This run uses the IHP SG13G2 PDK with a modified .lib file. The gates' delay, capacitance and power values were changed, so the results differ from those of the original IHP SG13G2. The other PDK files (.lef, .gds, wire RC) are unchanged.

==> config.mk <==
export PLATFORM = ihp-sg13g2
export DESIGN_NAME = bin_to_bcd_seq
export DESIGN_NICKNAME = d
export VERILOG_FILES = /design/src/rtl/bin_to_bcd_seq.sv
export SDC_FILE = /design/constraint.sdc
export NUM_CORES = 1
export LEC_CHECK = 0
export BUFFER_PORTS_ARGS = -buffer_cell sg13g2_buf_4
export CAP_MARGIN = 20
export CORE_MARGIN = 35
export CORE_UTILIZATION = 50
export CTS_CLUSTER_SIZE = 4
export DETAILED_ROUTE_END_ITERATION = 12
export LIB_FILES = /design/modified/sg13g2_stdcell_typ_1p20V_25C.lib
export PLACE_DENSITY = 0.82
export SLEW_MARGIN = 25
export SYNTH_ARGS = -nofsm -noshare
export SYNTH_HDL_FRONTEND = slang
export SYNTH_SLANG_ARGS = --single-unit
==> constraint.sdc <==
create_clock -name iClk -period 2.26 [get_ports iClk]
set_input_delay 0.113 -clock iClk [delete_from_list [all_inputs] [get_ports iClk]]
set_output_delay 0.113 -clock iClk [all_outputs]
set_load 0.05 [all_outputs]
==> src/rtl/bin_to_bcd_seq.sv <==
// rtl/bin_to_bcd_seq.sv - sequential shift-and-add-3 binary-to-BCD converter
//
// Converts a BIN_W-bit binary value into DIGITS packed BCD digits, one bit per
// ADD/SHIFT cycle pair, and reports overflow and a leading-zero blank mask.
//
// Ports:
//   iClk    clock, rising edge
//   iRst_n  asynchronous active-low reset
//   iStart  conversion request, accepted only while oReady=1
//   iBin    binary value, sampled on the accepting edge
//   oReady  1 while idle
//   oBusy   1 while a conversion is in flight
//   oValid  one-cycle pulse when oBcd/oBlank/oOvf are updated
//   oBcd    result, digit k at [4k+3:4k], held until the next oValid
//   oBlank  bit k=1 when digit k is a leading zero (bit 0 never set)
//   oOvf    1 when iBin >= 10**DIGITS; oBcd then holds iBin mod 10**DIGITS
module bin_to_bcd_seq #(
  parameter int BIN_W  = 14,
  parameter int DIGITS = 5
) (
  input  logic                  iClk,
  input  logic                  iRst_n,
  input  logic                  iStart,
  input  logic [BIN_W-1:0]      iBin,
  output logic                  oReady,
  output logic                  oBusy,
  output logic                  oValid,
  output logic [4*DIGITS-1:0]   oBcd,
  output logic [DIGITS-1:0]     oBlank,
  output logic                  oOvf
);

  localparam int                BCD_W     = 4 * DIGITS;
  localparam int                CNT_W     = $clog2(BIN_W + 1);
  localparam logic [CNT_W-1:0]  LAST_CNT  = CNT_W'(BIN_W - 1);
  // All digits but the units blanked: a zero result still shows "0".
  localparam logic [DIGITS-1:0] BLANK_RST = {DIGITS{1'b1}} << 1;

  typedef enum logic [1:0] {
    IDLE  = 2'd0,
    ADD   = 2'd1,
    SHIFT = 2'd2,
    DONE  = 2'd3
  } state_t;

  state_t            state;
  logic [BCD_W-1:0]  bcd;
  logic [BIN_W-1:0]  bin;
  logic              carry;
  logic [CNT_W-1:0]  cnt;

  logic [BCD_W-1:0]  bcdAdj;
  logic [DIGITS-1:0] blankNext;
  logic              allZero;

  // Add-3 correction: each digit independently, no inter-digit carry, so that
  // the following left shift turns any digit >= 5 into a proper decimal carry.
  always_comb begin
    bcdAdj = bcd;
    for (int k = 0; k < DIGITS; k++) begin
      if (bcd[4*k +: 4] >= 4'd5) begin
        bcdAdj[4*k +: 4] = bcd[4*k +: 4] + 4'd3;
      end
    end
  end

  // Leading-zero mask: walk down from the top digit while everything seen so
  // far is zero. Digit 0 is excluded so the units digit is always shown.
  always_comb begin
    blankNext = '0;
    allZero   = 1'b1;
    for (int k = DIGITS - 1; k >= 1; k--) begin
      allZero      = allZero & (bcd[4*k +: 4] == 4'd0);
      blankNext[k] = allZero;
    end
  end

  always_ff @(posedge iClk or negedge iRst_n) begin
    if (!iRst_n) begin
      state  <= IDLE;
      bcd    <= '0;
      bin    <= '0;
      carry  <= 1'b0;
      cnt    <= '0;
      oBcd   <= '0;
      oBlank <= BLANK_RST;
      oOvf   <= 1'b0;
      oValid <= 1'b0;
      oReady <= 1'b1;
      oBusy  <= 1'b0;
    end else begin
      oValid <= 1'b0;
      case (state)
        IDLE: begin
          if (iStart) begin
            bcd    <= '0;
            bin    <= iBin;
            carry  <= 1'b0;
            cnt    <= '0;
            state  <= ADD;
            oReady <= 1'b0;
            oBusy  <= 1'b1;
          end
        end
        ADD: begin
          bcd   <= bcdAdj;
          state <= SHIFT;
        end
        SHIFT: begin
          {bcd, bin} <= {bcd, bin} << 1;
          // Anything leaving the top digit means the value reached 10**DIGITS.
          carry <= carry | bcd[BCD_W-1];
          cnt   <= cnt + CNT_W'(1);
          state <= (cnt == LAST_CNT) ? DONE : ADD;
        end
        DONE: begin
          oBcd   <= bcd;
          oOvf   <= carry;
          oBlank <= blankNext;
          oValid <= 1'b1;
          state  <= IDLE;
          oReady <= 1'b1;
          oBusy  <= 1'b0;
        end
        default: begin
          state  <= IDLE;
          oReady <= 1'b1;
          oBusy  <= 1'b0;
        end
      endcase
    end
  end

endmodule

==> ihp-sg13g2_excerpts/config.mk <==
# Excerpt of ihp-sg13g2/config.mk
# The design's config.mk overrides what is set with ?=.
export DONT_USE_CELLS += \
sg13g2_lgcp_1 \
sg13g2_sighold \
sg13g2_slgcp_1 \
sg13g2_dfrbp_2
export IO_PLACER_V ?= Metal2
export IO_PLACER_H ?= Metal3
export MIN_ROUTING_LAYER    ?= Metal2
export MAX_ROUTING_LAYER    ?= Metal5
==> ihp-sg13g2_excerpts/tech.lef <==
# Excerpt of ihp-sg13g2/lef/sg13g2_tech.lef
LAYER Metal2
  TYPE ROUTING ;
  DIRECTION VERTICAL ;
  PITCH 0.48 ;
  WIDTH 0.20 ;
END Metal2
LAYER Metal3
  TYPE ROUTING ;
  DIRECTION HORIZONTAL ;
  PITCH 0.42 ;
  WIDTH 0.20 ;
END Metal3
LAYER Metal4
  TYPE ROUTING ;
  DIRECTION VERTICAL ;
  PITCH 0.48 ;
  WIDTH 0.20 ;
END Metal4
LAYER Metal5
  TYPE ROUTING ;
  DIRECTION HORIZONTAL ;
  PITCH 0.42 ;
  WIDTH 0.20 ;
END Metal5
# Excerpt of ihp-sg13g2/lef/sg13g2_stdcell.lef
SITE CoreSite
  CLASS CORE ;
  SIZE 0.48 BY 3.78 ;
END CoreSite
==> ihp-sg13g2_excerpts/setRC.tcl <==
# Excerpt of ihp-sg13g2/setRC.tcl
# kohm/um and pF/um, for estimates until the routed wires are extracted.
set_layer_rc -layer Metal2 -resistance 2.53519E-03 -capacitance 1.69121E-04
set_layer_rc -layer Metal3 -resistance 1.54329E-03 -capacitance 1.82832E-04
set_layer_rc -layer Metal4 -resistance 6.31424E-04 -capacitance 1.66454E-04
set_layer_rc -layer Metal5 -resistance 6.84051E-04 -capacitance 8.57431E-05
set_wire_rc -signal -resistance 2.07259E-03 -capacitance 1.73072E-04
set_wire_rc -clock -resistance 2.48603E-03 -capacitance 1.44812E-04
==> ihp-sg13g2_excerpts/modified/cells.lib <==
/* modified .lib: these are not the original PDK's values */
/* Excerpt of the modified library that the flow read. It holds, for a selection of cell families,
   the type with the most instances after synthesis (run 1). Some cells of the worst setup path
   after layout (run 1) are included. Some of that path's arcs have their delay table, with only the
   index points near the path's slews and loads. Of an arc's conditions, only those that set its
   delay on the path are kept. Further tables are examples, with their first few index points only.
   Other cells, attributes and tables are omitted. */
/* /design/modified/sg13g2_stdcell_typ_1p20V_25C.lib (modified) */
library (sg13g2_stdcell_typ_1p20V_25C) {
  delay_model : table_lookup;
  capacitive_load_unit (1,pf);
  leakage_power_unit : "1pW";
  time_unit : "1ns";
  voltage_unit : "1V";
  nom_voltage : 1.2;
  power_lut_template (POWER_7x7ds1) {
    variable_1 : input_transition_time;
    variable_2 : total_output_net_capacitance;
  }
  lu_table_template (TIMING_DELAY_7x7ds1) {
    variable_1 : input_net_transition;
    variable_2 : total_output_net_capacitance;
  }
  power_lut_template (passive_POWER_7x1ds1) {
    variable_1 : input_transition_time;
  }
  cell (sg13g2_a21oi_1) {
    area : 9.072;
    cell_leakage_power : 162.557;
    pin (Y) {
      direction : "output";
      function : "!((A1*A2)+B1)";
      max_capacitance : 0.3;
      timing () {
        related_pin : "A1";
        timing_sense : negative_unate;
        timing_type : combinational;
        cell_rise (TIMING_DELAY_7x7ds1) {
          index_1 ("0.0186, 0.0966, 0.174");
          index_2 ("0.001, 0.0234, 0.039");
          values ( \
            "0.0440956, 0.167981, 0.252612", \
            "0.0682889, 0.198492, 0.283522", \
            "0.0815324, 0.224145, 0.310256" \
          );
        }
      }
    }
    pin (A1) {
      direction : "input";
      capacitance : 0.00367698;
    }
    pin (A2) {
      direction : "input";
      capacitance : 0.00372038;
    }
    pin (B1) {
      direction : "input";
      capacitance : 0.00351151;
    }
  }
  cell (sg13g2_and3_1) {
    area : 12.7008;
    cell_leakage_power : 237.592;
    pin (X) {
      direction : "output";
      function : "(A*B*C)";
      max_capacitance : 0.3;
      timing () {
        related_pin : "A";
        timing_sense : positive_unate;
        timing_type : combinational;
        cell_rise (TIMING_DELAY_7x7ds1) {
          index_1 ("0.0186, 0.0966");
          index_2 ("0.001, 0.0234, 0.039");
          values ( \
            "0.0566373, 0.10427, 0.131967", \
            "0.076671, 0.124625, 0.152503" \
          );
        }
      }
    }
    pin (A) {
      direction : "input";
      capacitance : 0.00360072;
    }
    pin (B) {
      direction : "input";
      capacitance : 0.00357046;
    }
    pin (C) {
      direction : "input";
      capacitance : 0.00358192;
    }
  }
  cell (sg13g2_buf_1) {
    area : 7.2576;
    pin (X) {
      direction : "output";
      function : "A";
      max_capacitance : 0.3;
      timing () {
        related_pin : "A";
        timing_sense : positive_unate;
        timing_type : combinational;
        cell_rise (TIMING_DELAY_7x7ds1) {
          index_1 ("0.0966, 0.174");
          index_2 ("0.0234, 0.039, 0.0648");
          values ( \
            "0.146243, 0.189017, 0.259396", \
            "0.167363, 0.210056, 0.280553" \
          );
        }
      }
    }
    pin (A) {
      direction : "input";
      capacitance : 0.00282924;
    }
  }
  cell (sg13g2_buf_2) {
    area : 9.072;
    cell_leakage_power : 368.536;
    pin (X) {
      direction : "output";
      function : "A";
      max_capacitance : 0.6;
    }
    pin (A) {
      direction : "input";
      capacitance : 0.00327407;
    }
  }
  cell (sg13g2_dfrbpq_1) {
    area : 48.9888;
    cell_leakage_power : 903.613;
    pin (Q) {
      direction : "output";
      function : "IQ";
      max_capacitance : 0.3;
      timing () {
        related_pin : "CLK";
        timing_sense : non_unate;
        timing_type : rising_edge;
        cell_rise (TIMING_DELAY_7x7ds1) {
          index_1 ("0.0186, 0.0966");
          index_2 ("0.0234, 0.039, 0.0648");
          values ( \
            "0.201616, 0.241034, 0.306435", \
            "0.236329, 0.275852, 0.340928" \
          );
        }
      }
    }
    pin (CLK) {
      direction : "input";
      capacitance : 0.0034898;
      internal_power () {
        rise_power (passive_POWER_7x1ds1) {
          index_1 ("0.0186, 0.0966");
          values ( \
            "0.00916884, 0.00884821" \
          );
        }
      }
    }
    pin (D) {
      direction : "input";
      capacitance : 0.00178872;
    }
    pin (RESET_B) {
      direction : "input";
      capacitance : 0.00640919;
    }
    ff (IQ,IQN) {
      clear : "RESET_B'";
      clocked_on : "CLK";
      next_state : "D";
    }
  }
  cell (sg13g2_inv_1) {
    area : 5.4432;
    cell_leakage_power : 109.626;
    pin (Y) {
      direction : "output";
      function : "!(A)";
      max_capacitance : 0.3;
      timing () {
        related_pin : "A";
        timing_sense : negative_unate;
        timing_type : combinational;
        cell_rise (TIMING_DELAY_7x7ds1) {
          index_1 ("0.0186, 0.0966, 0.174");
          index_2 ("0.001, 0.0234");
          values ( \
            "0.0213873, 0.0882928", \
            "0.0414267, 0.132474", \
            "0.0514377, 0.167471" \
          );
        }
      }
    }
    pin (A) {
      direction : "input";
      capacitance : 0.00430117;
    }
  }
  cell (sg13g2_mux2_1) {
    area : 18.144;
    cell_leakage_power : 625.701;
    pin (X) {
      direction : "output";
      function : "(!S*A0)+(S*A1)";
      max_capacitance : 0.3;
      timing () {
        related_pin : "S";
        timing_sense : negative_unate;
        timing_type : combinational;
        when : "(A0 * !A1)";
        cell_fall (TIMING_DELAY_7x7ds1) {
          index_1 ("0.0186, 0.0966, 0.174");
          index_2 ("0.001, 0.0234");
          values ( \
            "0.126132, 0.186262", \
            "0.156513, 0.216577", \
            "0.175872, 0.235829" \
          );
        }
      }
      internal_power () {
        related_pin : "S";
        rise_power (POWER_7x7ds1) {
          index_1 ("0.0186, 0.0966, 0.174");
          index_2 ("0.001, 0.0234, 0.039");
          values ( \
            "0.00889523, 0.00926822, 0.00929517", \
            "0.00880572, 0.0091598, 0.00921703", \
            "0.00877515, 0.00905984, 0.0091202" \
          );
        }
      }
    }
    pin (A0) {
      direction : "input";
      capacitance : 0.00280836;
    }
    pin (A1) {
      direction : "input";
      capacitance : 0.00291346;
    }
    pin (S) {
      direction : "input";
      capacitance : 0.00510081;
    }
  }
  cell (sg13g2_nand2_1) {
    area : 7.2576;
    cell_leakage_power : 144.617;
    pin (Y) {
      direction : "output";
      function : "!(A*B)";
      max_capacitance : 0.3;
    }
    pin (A) {
      direction : "input";
      capacitance : 0.00363627;
    }
    pin (B) {
      direction : "input";
      capacitance : 0.00375243;
    }
  }
  cell (sg13g2_nand3_1) {
    area : 9.072;
    pin (Y) {
      direction : "output";
      function : "!(A*B*C)";
      max_capacitance : 0.3;
      timing () {
        related_pin : "B";
        timing_sense : negative_unate;
        timing_type : combinational;
        cell_fall (TIMING_DELAY_7x7ds1) {
          index_1 ("0.0966, 0.174, 0.3294");
          index_2 ("0.001, 0.0234, 0.039");
          values ( \
            "0.0697848, 0.196297, 0.278551", \
            "0.0848645, 0.224058, 0.307747", \
            "0.105197, 0.271504, 0.361691" \
          );
        }
      }
    }
    pin (A) {
      direction : "input";
      capacitance : 0.00362851;
    }
    pin (B) {
      direction : "input";
      capacitance : 0.00379196;
    }
    pin (C) {
      direction : "input";
      capacitance : 0.00375375;
    }
  }
  cell (sg13g2_nor2_1) {
    area : 7.2576;
    cell_leakage_power : 97.0205;
    pin (Y) {
      direction : "output";
      function : "!(A+B)";
      max_capacitance : 0.3;
    }
    pin (A) {
      direction : "input";
      capacitance : 0.00334475;
    }
    pin (B) {
      direction : "input";
      capacitance : 0.00321097;
    }
  }
  cell (sg13g2_nor2b_1) {
    area : 9.072;
    pin (Y) {
      direction : "output";
      function : "!(A+!B_N)";
      max_capacitance : 0.3;
      timing () {
        related_pin : "B_N";
        timing_sense : positive_unate;
        timing_type : combinational;
        cell_rise (TIMING_DELAY_7x7ds1) {
          index_1 ("0.0186, 0.0966, 0.174, 0.3294");
          index_2 ("0.001, 0.0234, 0.039");
          values ( \
            "0.0496045, 0.140207, 0.202166", \
            "0.072746, 0.16352, 0.225669", \
            "0.0876224, 0.178521, 0.240647", \
            "0.108785, 0.200233, 0.262504" \
          );
        }
      }
    }
    pin (A) {
      direction : "input";
      capacitance : 0.00321583;
    }
    pin (B_N) {
      direction : "input";
      capacitance : 0.00249252;
    }
  }
  cell (sg13g2_o21ai_1) {
    area : 9.072;
    cell_leakage_power : 167.165;
    pin (Y) {
      direction : "output";
      function : "!((A1+A2)*B1)";
      max_capacitance : 0.3;
      timing () {
        related_pin : "A1";
        timing_sense : negative_unate;
        timing_type : combinational;
        cell_rise (TIMING_DELAY_7x7ds1) {
          index_1 ("0.0186, 0.0966, 0.174");
          index_2 ("0.001, 0.0234, 0.039");
          values ( \
            "0.0634994, 0.212446, 0.314435", \
            "0.0905809, 0.24323, 0.345488", \
            "0.10819, 0.269577, 0.372209" \
          );
        }
      }
      internal_power () {
        related_pin : "B1";
        rise_power (POWER_7x7ds1) {
          index_1 ("0.0186, 0.0966, 0.174");
          index_2 ("0.001, 0.0234, 0.039");
          values ( \
            "0.00139817, 0.00182217, 0.00181587", \
            "0.00127155, 0.00162731, 0.00165948", \
            "0.00139397, 0.00150788, 0.00162045" \
          );
        }
      }
    }
    pin (A1) {
      direction : "input";
      capacitance : 0.00458531;
    }
    pin (A2) {
      direction : "input";
      capacitance : 0.00454322;
    }
    pin (B1) {
      direction : "input";
      capacitance : 0.0043651;
    }
  }
  cell (sg13g2_or3_1) {
    area : 12.7008;
    cell_leakage_power : 256.038;
    pin (X) {
      direction : "output";
      function : "(A+B+C)";
      max_capacitance : 0.3;
      timing () {
        related_pin : "A";
        timing_sense : positive_unate;
        timing_type : combinational;
        cell_rise (TIMING_DELAY_7x7ds1) {
          index_1 ("0.0186, 0.0966, 0.174");
          index_2 ("0.001, 0.0234");
          values ( \
            "0.0413161, 0.0846061", \
            "0.0674829, 0.111025", \
            "0.085273, 0.129514" \
          );
        }
      }
    }
    pin (A) {
      direction : "input";
      capacitance : 0.00298336;
    }
    pin (B) {
      direction : "input";
      capacitance : 0.00290677;
    }
    pin (C) {
      direction : "input";
      capacitance : 0.00276354;
    }
  }
  cell (sg13g2_tielo) {
    area : 7.2576;
    cell_leakage_power : 84.4581;
    pin (L_LO) {
      direction : "output";
      function : "0";
    }
  }
  cell (sg13g2_xnor2_1) {
    area : 14.5152;
    cell_leakage_power : 477.179;
    pin (Y) {
      direction : "output";
      function : "!(A^B)";
      max_capacitance : 0.3;
      timing () {
        related_pin : "A";
        timing_sense : non_unate;
        timing_type : combinational;
        cell_rise (TIMING_DELAY_7x7ds1) {
          index_1 ("0.0186, 0.0966, 0.174");
          index_2 ("0.001, 0.0234, 0.039");
          values ( \
            "0.0380773, 0.13049, 0.193443", \
            "0.0573565, 0.153008, 0.216215", \
            "0.069333, 0.172457, 0.23621" \
          );
        }
      }
    }
    pin (A) {
      direction : "input";
      capacitance : 0.00832025;
    }
    pin (B) {
      direction : "input";
      capacitance : 0.0075307;
    }
  }
}
# results with the modified .lib
**Use of the excerpt's cells after synthesis (run 1)**

Instances and area:

| cell | number | area of all instances (um^2) |
|---|---|---|
| dfrbpq_1 | 69 | 3380.2 |
| mux2_1 | 50 | 907.2 |
| o21ai_1 | 44 | 399.2 |
| nand2_1 | 24 | 174.2 |
| nor2_1 | 22 | 159.7 |
| inv_1 | 21 | 114.3 |
| a21oi_1 | 17 | 154.2 |
| nor2b_1 | 9 | 81.6 |
| buf_2 | 6 | 54.4 |
| nand3_1 | 6 | 54.4 |
| buf_1 | 6 | 43.5 |
| xnor2_1 | 5 | 72.6 |
| and3_1 | 2 | 25.4 |
| or3_1 | 2 | 25.4 |
| tielo | 1 | 7.3 |
| types not in the excerpt (15) | 58 | 681.9 |
| total | 342 | 6335.6 |

**Cell delays on the worst setup path of the routed design (run 1)**

With extracted wires. A load is pins plus wire; the timer also models wire resistance, so a delay can differ from the table's value at that load.

- Path type: reg-to-reg
- Launch clock arrival: 0.3547 ns

Arc by arc:

| cell | pins | edge in and out | input wire delay (ns) | slew at the input (ns) | load capacitance (pF) | arc delay (ns) |
|---|---|---|---|---|---|---|
| dfrbpq_1 | CLK -> Q | rise -> rise | 0.0000 | 0.0351 | 0.0252 | 0.2133 |
| buf_1 | A -> X | rise -> rise | 0.0002 | 0.0982 | 0.0395 | 0.1908 |
| buf_1 | A -> X | rise -> rise | 0.0004 | 0.1629 | 0.0252 | 0.1691 |
| nor2b_1 | B_N -> Y | rise -> rise | 0.0002 | 0.1073 | 0.0206 | 0.1542 |
| buf_1 | A -> X | rise -> rise | 0.0001 | 0.1301 | 0.0390 | 0.1974 |
| nand3_1 | B -> Y | rise -> fall | 0.0011 | 0.1610 | 0.0082 | 0.1265 |
| nand2_1 | B -> Y | fall -> rise | 0.0000 | 0.0933 | 0.0124 | 0.0811 |
| mux2_1 | S -> X | rise -> fall | 0.0001 | 0.0711 | 0.0025 | 0.1507 |

- Arrival: 1.6397 ns
- Required time: 2.5101 ns
- Slack: 0.8703 ns

# results with the modified .lib
==> results of run 1 <==
-- layer usage --
metal,track usage,share of wire,up-vias
Metal5,0,0.0022,-
Metal4,0.00299,0.044,2
Metal3,0.0731,0.43,89
Metal2,0.119,0.52,1165
Metal1,-,-,1433
-- sequential cells by signal (all words and copies together) (netlist names) --
name	cells
bin	14
oOvf	1
oBlank	4
oBcd	20
oReady	1
oValid	1
carry	1
bcd	20
oBusy	1
cnt	4
state	2
-- where the power goes --
group / switching [uW] / internal [uW]
combinational: 1190 / 877
clock: 396 / 648
sequential: 357 / 2010
-- timing repair --
| item | 4_1_cts | 5_1_grt |
|---|---|---|
| setup buffers | 0 | 0 |
| endpoints found under the hold margin | 5 | 2 |
| hold buffers | 2 | 2 |
| gates resized for setup | 0 | 0 |
-- worst register-to-register path, delay by kind of cell, from the launching register on --
family,cells,stage delay (ns)
buf+inv,3,0.56
flops,1,0.21
mux,1,0.15
simple gates,3,0.36
-- per-stage QoR --
stage                     std cells  worst slack, ns  instance area, sq um  hold slack, ns   util
after global routing            433            0.784                  7560        0.000242  0.614
final                           433            0.870                  7560          0.0220  0.614
after detailed placement        401            0.900                  7010           0.263  0.569
after global placement          401            0.960                  7010           0.259  0.569
after floorplan                 342             1.38                  6340           0.201      -
after CTS                       431            0.887                  7530          0.0101  0.612
-- cell type report --
class / count / area, sq um / area share
Clock buffer: 28 / 492 / 0.0650
Timing Repair Buffer: 82 / 953 / 0.126
Tie cell: 1 / 7.26 / 0.000960
Multi-Input combinational cell: 231 / 2610 / 0.345
Inverter: 22 / 122 / 0.0161
Sequential cell: 69 / 3380 / 0.447
-- worst paths after layout --
| kind | to | slack (ns) | cells after the start |
|---|---|---|---|
| worst min-delay path | oReady$_DFFE_PN1P_ | 0.02 | 3 |
| worst min register to register | oBcd[9]$_DFFE_PN0P_ | 0.27 | 2 |
| min in group asynchronous | bcd[18]$_DFFE_PN0P_ | 0.33 | 2 |
| worst max-delay path | bcd[12]$_DFFE_PN0P_ | 0.87 | 7 |
| worst max register to register | bcd[12]$_DFFE_PN0P_ | 0.87 | 7 |
| max in group asynchronous | oBcd[4]$_DFFE_PN0P_ | 1.22 | 5 |
-- layout by cell type, fill, tap and decap left out, types with 8 or more instances in the layout --
cell type	n
nor2_1	22
buf_4	45
dfrbpq_1	69
a221oi_1	8
inv_1	21
buf_2	12
mux2_1	50
nor4_1	9
a21oi_1	17
nor2b_1	9
o21ai_1	44
buf_1	33
buf_8	16
nand2_1	24
nand2b_1	8
a22oi_1	8
-- cells by family (layout without fill, tap and decap cells) --
logic type | count (synthesis) | in the layout | synth area share
flip-flops | 69 | 69 | 0.534
AND/OR/NAND/NOR | 96 | 96 | 0.131
XOR/XNOR | 5 | 5 | 0.0115
other | 1 | 1 | 0.00115
AO/OA/AOI/OAI | 80 | 80 | 0.126
multiplexers | 50 | 50 | 0.143
buffers and inverters | 41 | 132 | 0.0536
==> out/qor.yml, run 1 <==
timing:
  fin_tns_setup_ns: 0
  period_share: 0.615
  hold_viol: 0
  drv_fanout: 1
  max_slew_margin: 0.879
  slew_viol_final: 0
  setup_viol: 0
  worst_pin_slew_ns: 0.302
  fmaxAchievable_mhz: 720
  fin_skew_ns: 0.00402
  rsz0062_at_grt: "no"
  post-route-min-period_ns: 1.39
grt:
  grt_max_degree: 17
  grt-ovfl-total: 0
  grt_pass1_wl_microns: 18200
  antenna_found_initial: 0
  grtUsageTotal: 0.0475
  grt_pass1_vias: 2758
worst_setup_path:
  worst-path-buf-inv: 3
  critPathLaunch: "state[0]$_DFFE_PN0P_"
  slowest_stage: "dfrbpq_1"
  end_kind: "flip-flop"
  timing.rr.start: "state[0]$_DFFE_PN0P_"
  path_max_fanout: 8
  start_kind: "flip-flop"
  crit_top_cell: "buf_1"
  cp_top_family: "buffers and inverters"
  worstPathArrival_ns: 1.64
  cp_cell_sequence: "buf_1, buf_1, nor2b_1, buf_1, nand3_1, nand2_1, mux2_1"
  max_stage_delay_ns: 0.21
  cp_data_required_time_ns: 2.51
  crit_type: "flip-flop to flip-flop"
synthesis:
  synth_commonest_cells: "69 x dfrbpq_1, 50 x mux2_1, 44 x o21ai_1"
  synth_top_area_share: 0.534
  synth_area_per_cell_sq_um: 18.5
  yosys.area.top_type: "dfrbpq_1"
  ys_top_cells_by_area: "dfrbpq_1 53%, mux2_1 14%, o21ai_1 6.3%"
  synth_seq_cells: 69
  yosysSeqAreaShare: 0.534
  syn_area_sq_um: 6340
  synth_most_common_cell: "dfrbpq_1"
  synth_cells: 342
  synth.distinct_cells: 30
  syn-num-nets: 359
  synthFlopType: "dfrbpq_1"
  synth_warnings: 1
min_path:
  holdCritPathClass: "primary input to flip-flop"
  hold_start: "iStart"
finish:
  nNetsFinal: 441
  layout-drive-gt1-share: 0.178
  fill_cells: 605
  n_antenna_cell: 0
  syn_to_final_growth_pct: 19.4
route:
  via_count: 2689
  wl_metal4_microns: 501
  drt_iter0_drc: 147
  drc: 0
  wl_per_cell_microns: 26.6
  totalWireLength_microns: 11500
  drt-pass1-iter-count: 4
  wl_metal2_microns: 6010
  ant_nets: 0
  wl_metal3_microns: 4970
  viasPerCell: 6.21
outcome:
  failed_checks: "fanout limit"
  status: "complete, but fails checks"
floorplan:
  initial_core_util: 0.515
  ioPinCount: 46
  core-area_sq_um: 12300
  die-area_sq_um: 33300
  die_h_microns: 183
  die_x_microns: 183
  n_tap_cell: 0
  row_count: 29
clock_network:
  htreeDepth: 4
  clock_path_buffers: 2
  numCtsBuffers: 17
  clk_pin_slew_ns: 0.04
  clk_latency_ns: 0.36
  cts_tree: "done"
  cts.sinks: 69
  cts-root-buf: "buf_4"
placed_design:
  dpl.hpwl_microns: 8700
  gp_congestion: 0.492
  portBuffers: 44
power_and_ir_drop:
  p_per_area_nw_per_um2: 725
  ir_drop_v: 0.00673
  p_leak_uw: 0.560
  totalPowerFinal_uw: 5480
job:
  cap_violations: 0
Power figures use the tool's default switching activity.
==> inputs of run 2 (changes only) <==
- PLACE_DENSITY: 0.82 -> 0.85
- clock period: 2.26 -> 1.1 ns (I/O delays scaled with it)
# results with the modified .lib
==> out/qor.yml, run 2 (synthesis gave the netlist of run 1 again) <==
route:
  wl_metal4_microns: 546  # +9.0%
  totalWireLength_microns: 12100  # +5.0%
  wl_per_cell_microns: 26.7  # +0.32%
  drc: 0  # unchanged
  viasPerCell: 6.32  # +1.7%
  drt-pass1-iter-count: 4  # unchanged
  via_count: 2861  # +6.4%
  wl_metal2_microns: 6500  # +8.0%
  drt_iter0_drc: 228  # +55%
  wl_metal3_microns: 5040  # +1.4%
  ant_nets: 0  # unchanged
floorplan:
  die_h_microns: 183  # unchanged
  initial_core_util: 0.515  # unchanged
  ioPinCount: 46  # unchanged
  n_tap_cell: 0  # unchanged
  die-area_sq_um: 33300  # unchanged
  die_x_microns: 183  # unchanged
  core-area_sq_um: 12300  # unchanged
  row_count: 29  # unchanged
min_path:
  holdCritPathClass: "flip-flop to flip-flop"
  hold_path_depth: 2  # -1
grt:
  grt_pass1_vias: 2929  # +6.2%
  grt-ovfl-total: 0  # unchanged
  antenna_found_initial: 0  # unchanged
  grt_pass1_wl_microns: 19100  # +5.5%
  grtUsageTotal: 0.0498  # +0.00228
  grt_max_degree: 17  # unchanged
timing:
  drv_fanout: 1  # unchanged
  hold_viol: 0  # unchanged
  fin_tns_setup_ns: 0  # unchanged
  setup_viol: 0  # unchanged
  post-route-min-period_ns: 1.02  # -0.372 ns
  rsz0062_at_grt: "no"
  holdWs_ns: 0.272  # +0.250 ns
  worst_pin_slew_ns: 0.267  # -0.0354 ns
  slew_viol_final: 0  # unchanged
  fin_skew_ns: 0.00822  # +0.00420 ns
  period_share: 0.925  # +0.310
  max_slew_margin: 0.894  # +0.0141
  fmaxAchievable_mhz: 983  # +37%
clock_network:
  clk_pin_slew_ns: 0.04  # about the same
  htreeDepth: 4  # unchanged
  numCtsBuffers: 17  # unchanged
  clock_path_buffers: 2  # unchanged
  cts-root-buf: "buf_4"
  cts.sinks: 69  # unchanged
  cts_setup_buffers: 0  # unchanged
  clk_latency_ns: 0.36  # about the same
  cts_tree: "done"
outcome:
  status: "complete, but fails checks"
  failed_checks: "fanout limit"
finish:
  reg_top3: "bcd (20), oBcd (20), bin (14)"
  fill_cells: 607  # +0.33%
  final_area_sq_um: 7840  # +3.6%
  layout_commonest_cell: "dfrbpq_1"
  syn_to_final_growth_pct: 23.7
  layout-drive-gt1-share: 0.190  # +0.0120
  n_antenna_cell: 0  # unchanged
  nNetsFinal: 461  # +4.5%
  layout_common_cells: "69 x dfrbpq_1, 50 x mux2_1, 46 x buf_4"
power_and_ir_drop:
  p_per_area_nw_per_um2: 1450  # +100%
  ir_drop_v: 0.0183  # +170%
  p_clk_frac: 0.188  # -0.003
  pwr-share-seq: 0.428  # -0.004
  switching_share: 0.354  # about the same
  p_leak_uw: 0.544  # -2.9%
  pwr-share-comb: 0.383  # +0.005
  p_int_uw: 7340  # +110%
  power_switching_uw: 4030  # +110%
placed_design:
  dpl.hpwl_microns: 9120  # +4.9%
  portBuffers: 44  # unchanged
  dpl_cell_area_sq_um: 7080  # +1.1%
  gp_congestion: 0.502  # +2.1%
worst_setup_path:
  max_stage_delay_ns: 0.25  # +0.04 ns
  cp_cell_sequence: "nor2b_1, buf_1, mux2_1, mux2_1"
  reg2reg_depth: 4  # -3
  cp_data_required_time_ns: 1.35  # -1.16 ns
  crit_type: "flip-flop to flip-flop"
  start_kind: "flip-flop"
  path_max_fanout: 8  # unchanged
  slowest_stage: "dfrbpq_1"
  worstPathArrival_ns: 1.27  # -0.37 ns
  rrSetupSlack_ns: 0.08  # -0.79 ns
  end_kind: "flip-flop"
  crit_top_cell: "mux2_1"
job:
  cap_violations: 0  # unchanged
==> run 2: repair_timing <==
action	CTS	global route
hold buffers	16	0
setup endpoints to repair	0	1
hold endpoints to repair	19	0
gates resized for setup	0	1
==> run 2: power groups by stage <==
stage          sequential, uW  combinational, uW  clock (uW)
6_report                 4870               4360        2140
5_1_grt                  4990               4730        2300
4_1_cts                  4880               4390        2180
3_5_place_dp             4900               4330           0
3_3_place_gp             4850               4210           0
2_1_floorplan            5220               2730           0
==> run 2: layout make-up <==
cell class	count	area [sq um]	share of cell area
clock buffers	28	492	0.0627
multi-input cells	231	2610	0.333
repair buffers	102	1230	0.157
tie cells	1	7.26	0.000926
inverters	22	122	0.0155
flip-flops and latches	69	3380	0.431
==> run 2: critical path, delay by kind of cell, from the launching register on <==
kind	cells	cell delay, ns
flip-flops	1	0.25
multiplexers	2	0.29
buffers and inverters	1	0.21
AND/OR/NAND/NOR	1	0.17
==> run 2: worst paths after layout <==
| check | startpoint | endpoint |
|---|---|---|
| max | state[1]$_DFFE_PN0P_ | bin[6]$_DFFE_PN0P_ |
| min | oBcd[2]$_DFFE_PN0P_ | oBcd[2]$_DFFE_PN0P_ |
| max reg2reg | state[1]$_DFFE_PN0P_ | bin[6]$_DFFE_PN0P_ |
| min reg2reg | oBcd[2]$_DFFE_PN0P_ | oBcd[2]$_DFFE_PN0P_ |
| max in group asynchronous | iRst_n | oBcd[0]$_DFFE_PN0P_ |
| min in group asynchronous | iRst_n | bcd[13]$_DFFE_PN0P_ |
==> run 2: through the flow <==
stage / setup slack [ns] / total power (uW) / utilization / cells
floorplan: 0.218 / 7960 / - / 342
finish: 0.0826 / 11400 / 0.637 / 453
CTS: 0.0511 / 11500 / 0.636 / 453
detailed placement: 0.0575 / 9230 / 0.575 / 409
global placement: 0.0998 / 9050 / 0.575 / 409
global route: 0.00568 / 12000 / 0.637 / 453
==> run 2: metal layers <==
metal | part of all wire | track usage
Metal3 | 0.42 | 0.0763
Metal2 | 0.54 | 0.128
Metal5 | 0 | 0
Metal4 | 0.045 | 0
==> inputs of run 3 (changes only) <==
- GPL_TIMING_DRIVEN: unset -> 0
- RECOVER_POWER: unset -> 50
- SKIP_LAST_GASP: unset -> 1
# results with the modified .lib
==> out/qor.yml, run 3 (synthesis gave the netlist of run 1 again) <==
floorplan:
  n_tap_cell: 0  # unchanged
  die_h_microns: 183  # unchanged
  core-area_sq_um: 12300  # unchanged
  die-area_sq_um: 33300  # unchanged
  initial_core_util: 0.515  # unchanged
  ioPinCount: 46  # unchanged
  row_count: 29  # unchanged
  die_x_microns: 183  # unchanged
placed_design:
  dpl_cell_area_sq_um: 7190  # +1.4%
  gp_congestion: 0.498  # -0.86%
  portBuffers: 44  # unchanged
  dpl.hpwl_microns: 9950  # +9.0%
  pre_cts_ws_ns: -0.447  # -0.505 ns
grt:
  grt_use_metal2: 0.142  # +0.0138
  grt_pass1_wl_microns: 20800  # +8.7%
  top_usage_layer: "Metal2"
  use_metal3: 0.0836  # +0.00733
  grt_pass1_vias: 3008  # +2.7%
  antenna_found_initial: 0  # unchanged
  grt-ovfl-total: 0  # unchanged
  grtUsageTotal: 0.0554  # +0.00566
  grt_max_degree: 17  # unchanged
  metal4_usage: 0.00247  # +0.00247
timing:
  drv_fanout: 1  # unchanged
  fmaxAchievable_mhz: 945  # -3.8%
  max_slew_margin: 0.889  # -0.00435
  rsz0062_at_grt: "no"
  period_share: 0.962  # +0.0368
  worst_pin_slew_ns: 0.278  # +0.0109 ns
  slew_viol_final: 0  # unchanged
  setup_viol: 0  # unchanged
  fin_skew_ns: 0.00413  # -0.00409 ns
  post-route-min-period_ns: 1.06  # +0.0405 ns
  setup_slack_ns: 0.0421  # -0.0405 ns
  hold_viol: 0  # unchanged
worst_setup_path:
  cp_cell_sequence: "buf_8, buf_8, nor2b_1, buf_2, buf_8, nand3b_1, nand2_1, mux2_1"
  worstPathArrival_ns: 1.31  # +0.04 ns
  crit_type: "flip-flop to flip-flop"
  start_kind: "flip-flop"
  slowest_stage: "dfrbpq_2"
  end_kind: "flip-flop"
  critPathLaunch: "state[0]$_DFFE_PN0P_"
  cp_top_family: "buffers and inverters"
  timing.rr.start: "state[0]$_DFFE_PN0P_"
  reg2reg_depth: 8  # +4
  worstSetupEndpoint: "bcd[0]$_DFFE_PN0P_"
  rrSetupSlack_ns: 0.04  # -0.04 ns
  path_max_fanout: 8  # unchanged
  path_depth: 8  # +4
  crit_top_cell: "buf_8"
  max_stage_delay_ns: 0.19  # -0.06 ns
  worst-path-buf-inv: 4  # +3
  r2r_end: "bcd[0]$_DFFE_PN0P_"
  cp_data_required_time_ns: 1.36  # about the same
route:
  drt_iter0_drc: 182  # -20%
  drc: 0  # unchanged
  viasPerCell: 6.44  # +2.0%
  drt-pass1-iter-count: 4  # unchanged
  ant_nets: 0  # unchanged
  totalWireLength_microns: 13500  # +12%
  wl_per_cell_microns: 29.2  # +9.4%
  via_count: 2990  # +4.5%
finish:
  nNetsFinal: 472  # +2.4%
  syn_to_final_growth_pct: 25.4
  layout_commonest_cell: "dfrbpq_1"
  layout_common_cells: "68 x dfrbpq_1, 54 x buf_1, 50 x mux2_1"
  final_area_sq_um: 7950  # +1.4%
  reg_top3: "bcd (20), oBcd (20), bin (14)"
  n_antenna_cell: 0  # unchanged
  layout-drive-gt1-share: 0.172  # -0.0174
power_and_ir_drop:
  ir_drop_v: 0.0120  # -35%
  p_per_area_nw_per_um2: 1480  # +2.1%
  p_leak_uw: 0.542  # -0.25%
min_path:
  holdCritPathClass: "flip-flop to flip-flop"
clock_network:
  clk_pin_slew_ns: 0.04  # about the same
  clk_latency_ns: 0.36  # about the same
  clock_path_buffers: 2  # unchanged
  htreeDepth: 4  # unchanged
  cts_tree: "done"
  cts.sinks: 69  # unchanged
  numCtsBuffers: 17  # unchanged
  cts-root-buf: "buf_4"
outcome:
  failed_checks: "fanout limit"
  status: "complete, but fails checks"
job:
  cap_violations: 0  # unchanged
-- run 3: how the worst min path moves through the flow --
stage / slack [ns] / start / cells past startpoint / to
final: 0.27 / oBcd[15]$_DFFE_PN0P_ / 2 / oBcd[15]$_DFFE_PN0P_
after floorplan: 0.14 / iRst_n / 0 / bcd[0]$_DFFE_PN0P_
after global routing: 0.27 / iBin[0] / 4 / bin[0]$_DFFE_PN0P_
after global placement: 0.26 / oBlank[2]$_DFFE_PN1P_ / 2 / oBlank[2]$_DFFE_PN1P_
after detailed placement: 0.27 / oBlank[2]$_DFFE_PN1P_ / 2 / oBlank[2]$_DFFE_PN1P_
after CTS: 0.28 / oBcd[9]$_DFFE_PN0P_ / 2 / oBcd[9]$_DFFE_PN0P_
-- run 3: final cells by class --
cell class / instances / area [sq um]
multi-input combinational: 231 / 2620
inverter: 22 / 123
buffer: 18 / 216
sequential: 69 / 3380
tie: 1 / 7.26
timing repair buffer: 95 / 1100
clock buffer: 28 / 492
fill: 581 / 4370
-- run 3: what timing repair did --
action | in CTS | in global routing
setup endpoints to repair | 41 | 33
hold endpoints to repair | 17 | 0
hold buffers | 16 | 0
resized for setup | 23 | 14
gates cloned | 0 | 0
setup buffers | 2 | 4
pin swaps | 0 | 3
-- run 3: power by group --
part	total (uW)	internal [uW]	switching (uW)
registers	4840	4130	706
logic	4780	2050	2730
clock network	2150	1330	822
total	11800	7520	4250
-- run 3: through the flow --
stage,total power (uW),utilization,instances,hold slack [ns],setup TNS (ns)
6_report,11800,0.645,464,0.268,0
3_5_place_dp,9500,0.584,415,0.267,-7.69
5_1_grt,12400,0.645,464,0.273,0
2_1_floorplan,7960,-,342,0.143,0
4_1_cts,11900,0.654,461,0.278,-0.00000888
3_3_place_gp,9180,0.566,386,0.259,0
-- run 3: per-layer routing --
layer	up-vias	share of wire	wire, microns
Metal1	1494	-	-
Metal2	1368	0.54	7280
Metal3	128	0.41	5610
Metal4	0	0.047	641
Metal5	-	0	0
-- run 3: worst reg2reg max path, delay by kind of cell, from the launching register on --
| family | cells | stage delay (ns) |
|---|---|---|
| flip-flops | 1 | 0.19 |
| buffers and inverters | 4 | 0.34 |
| AND/OR/NAND/NOR | 3 | 0.28 |
| multiplexers | 1 | 0.15 |
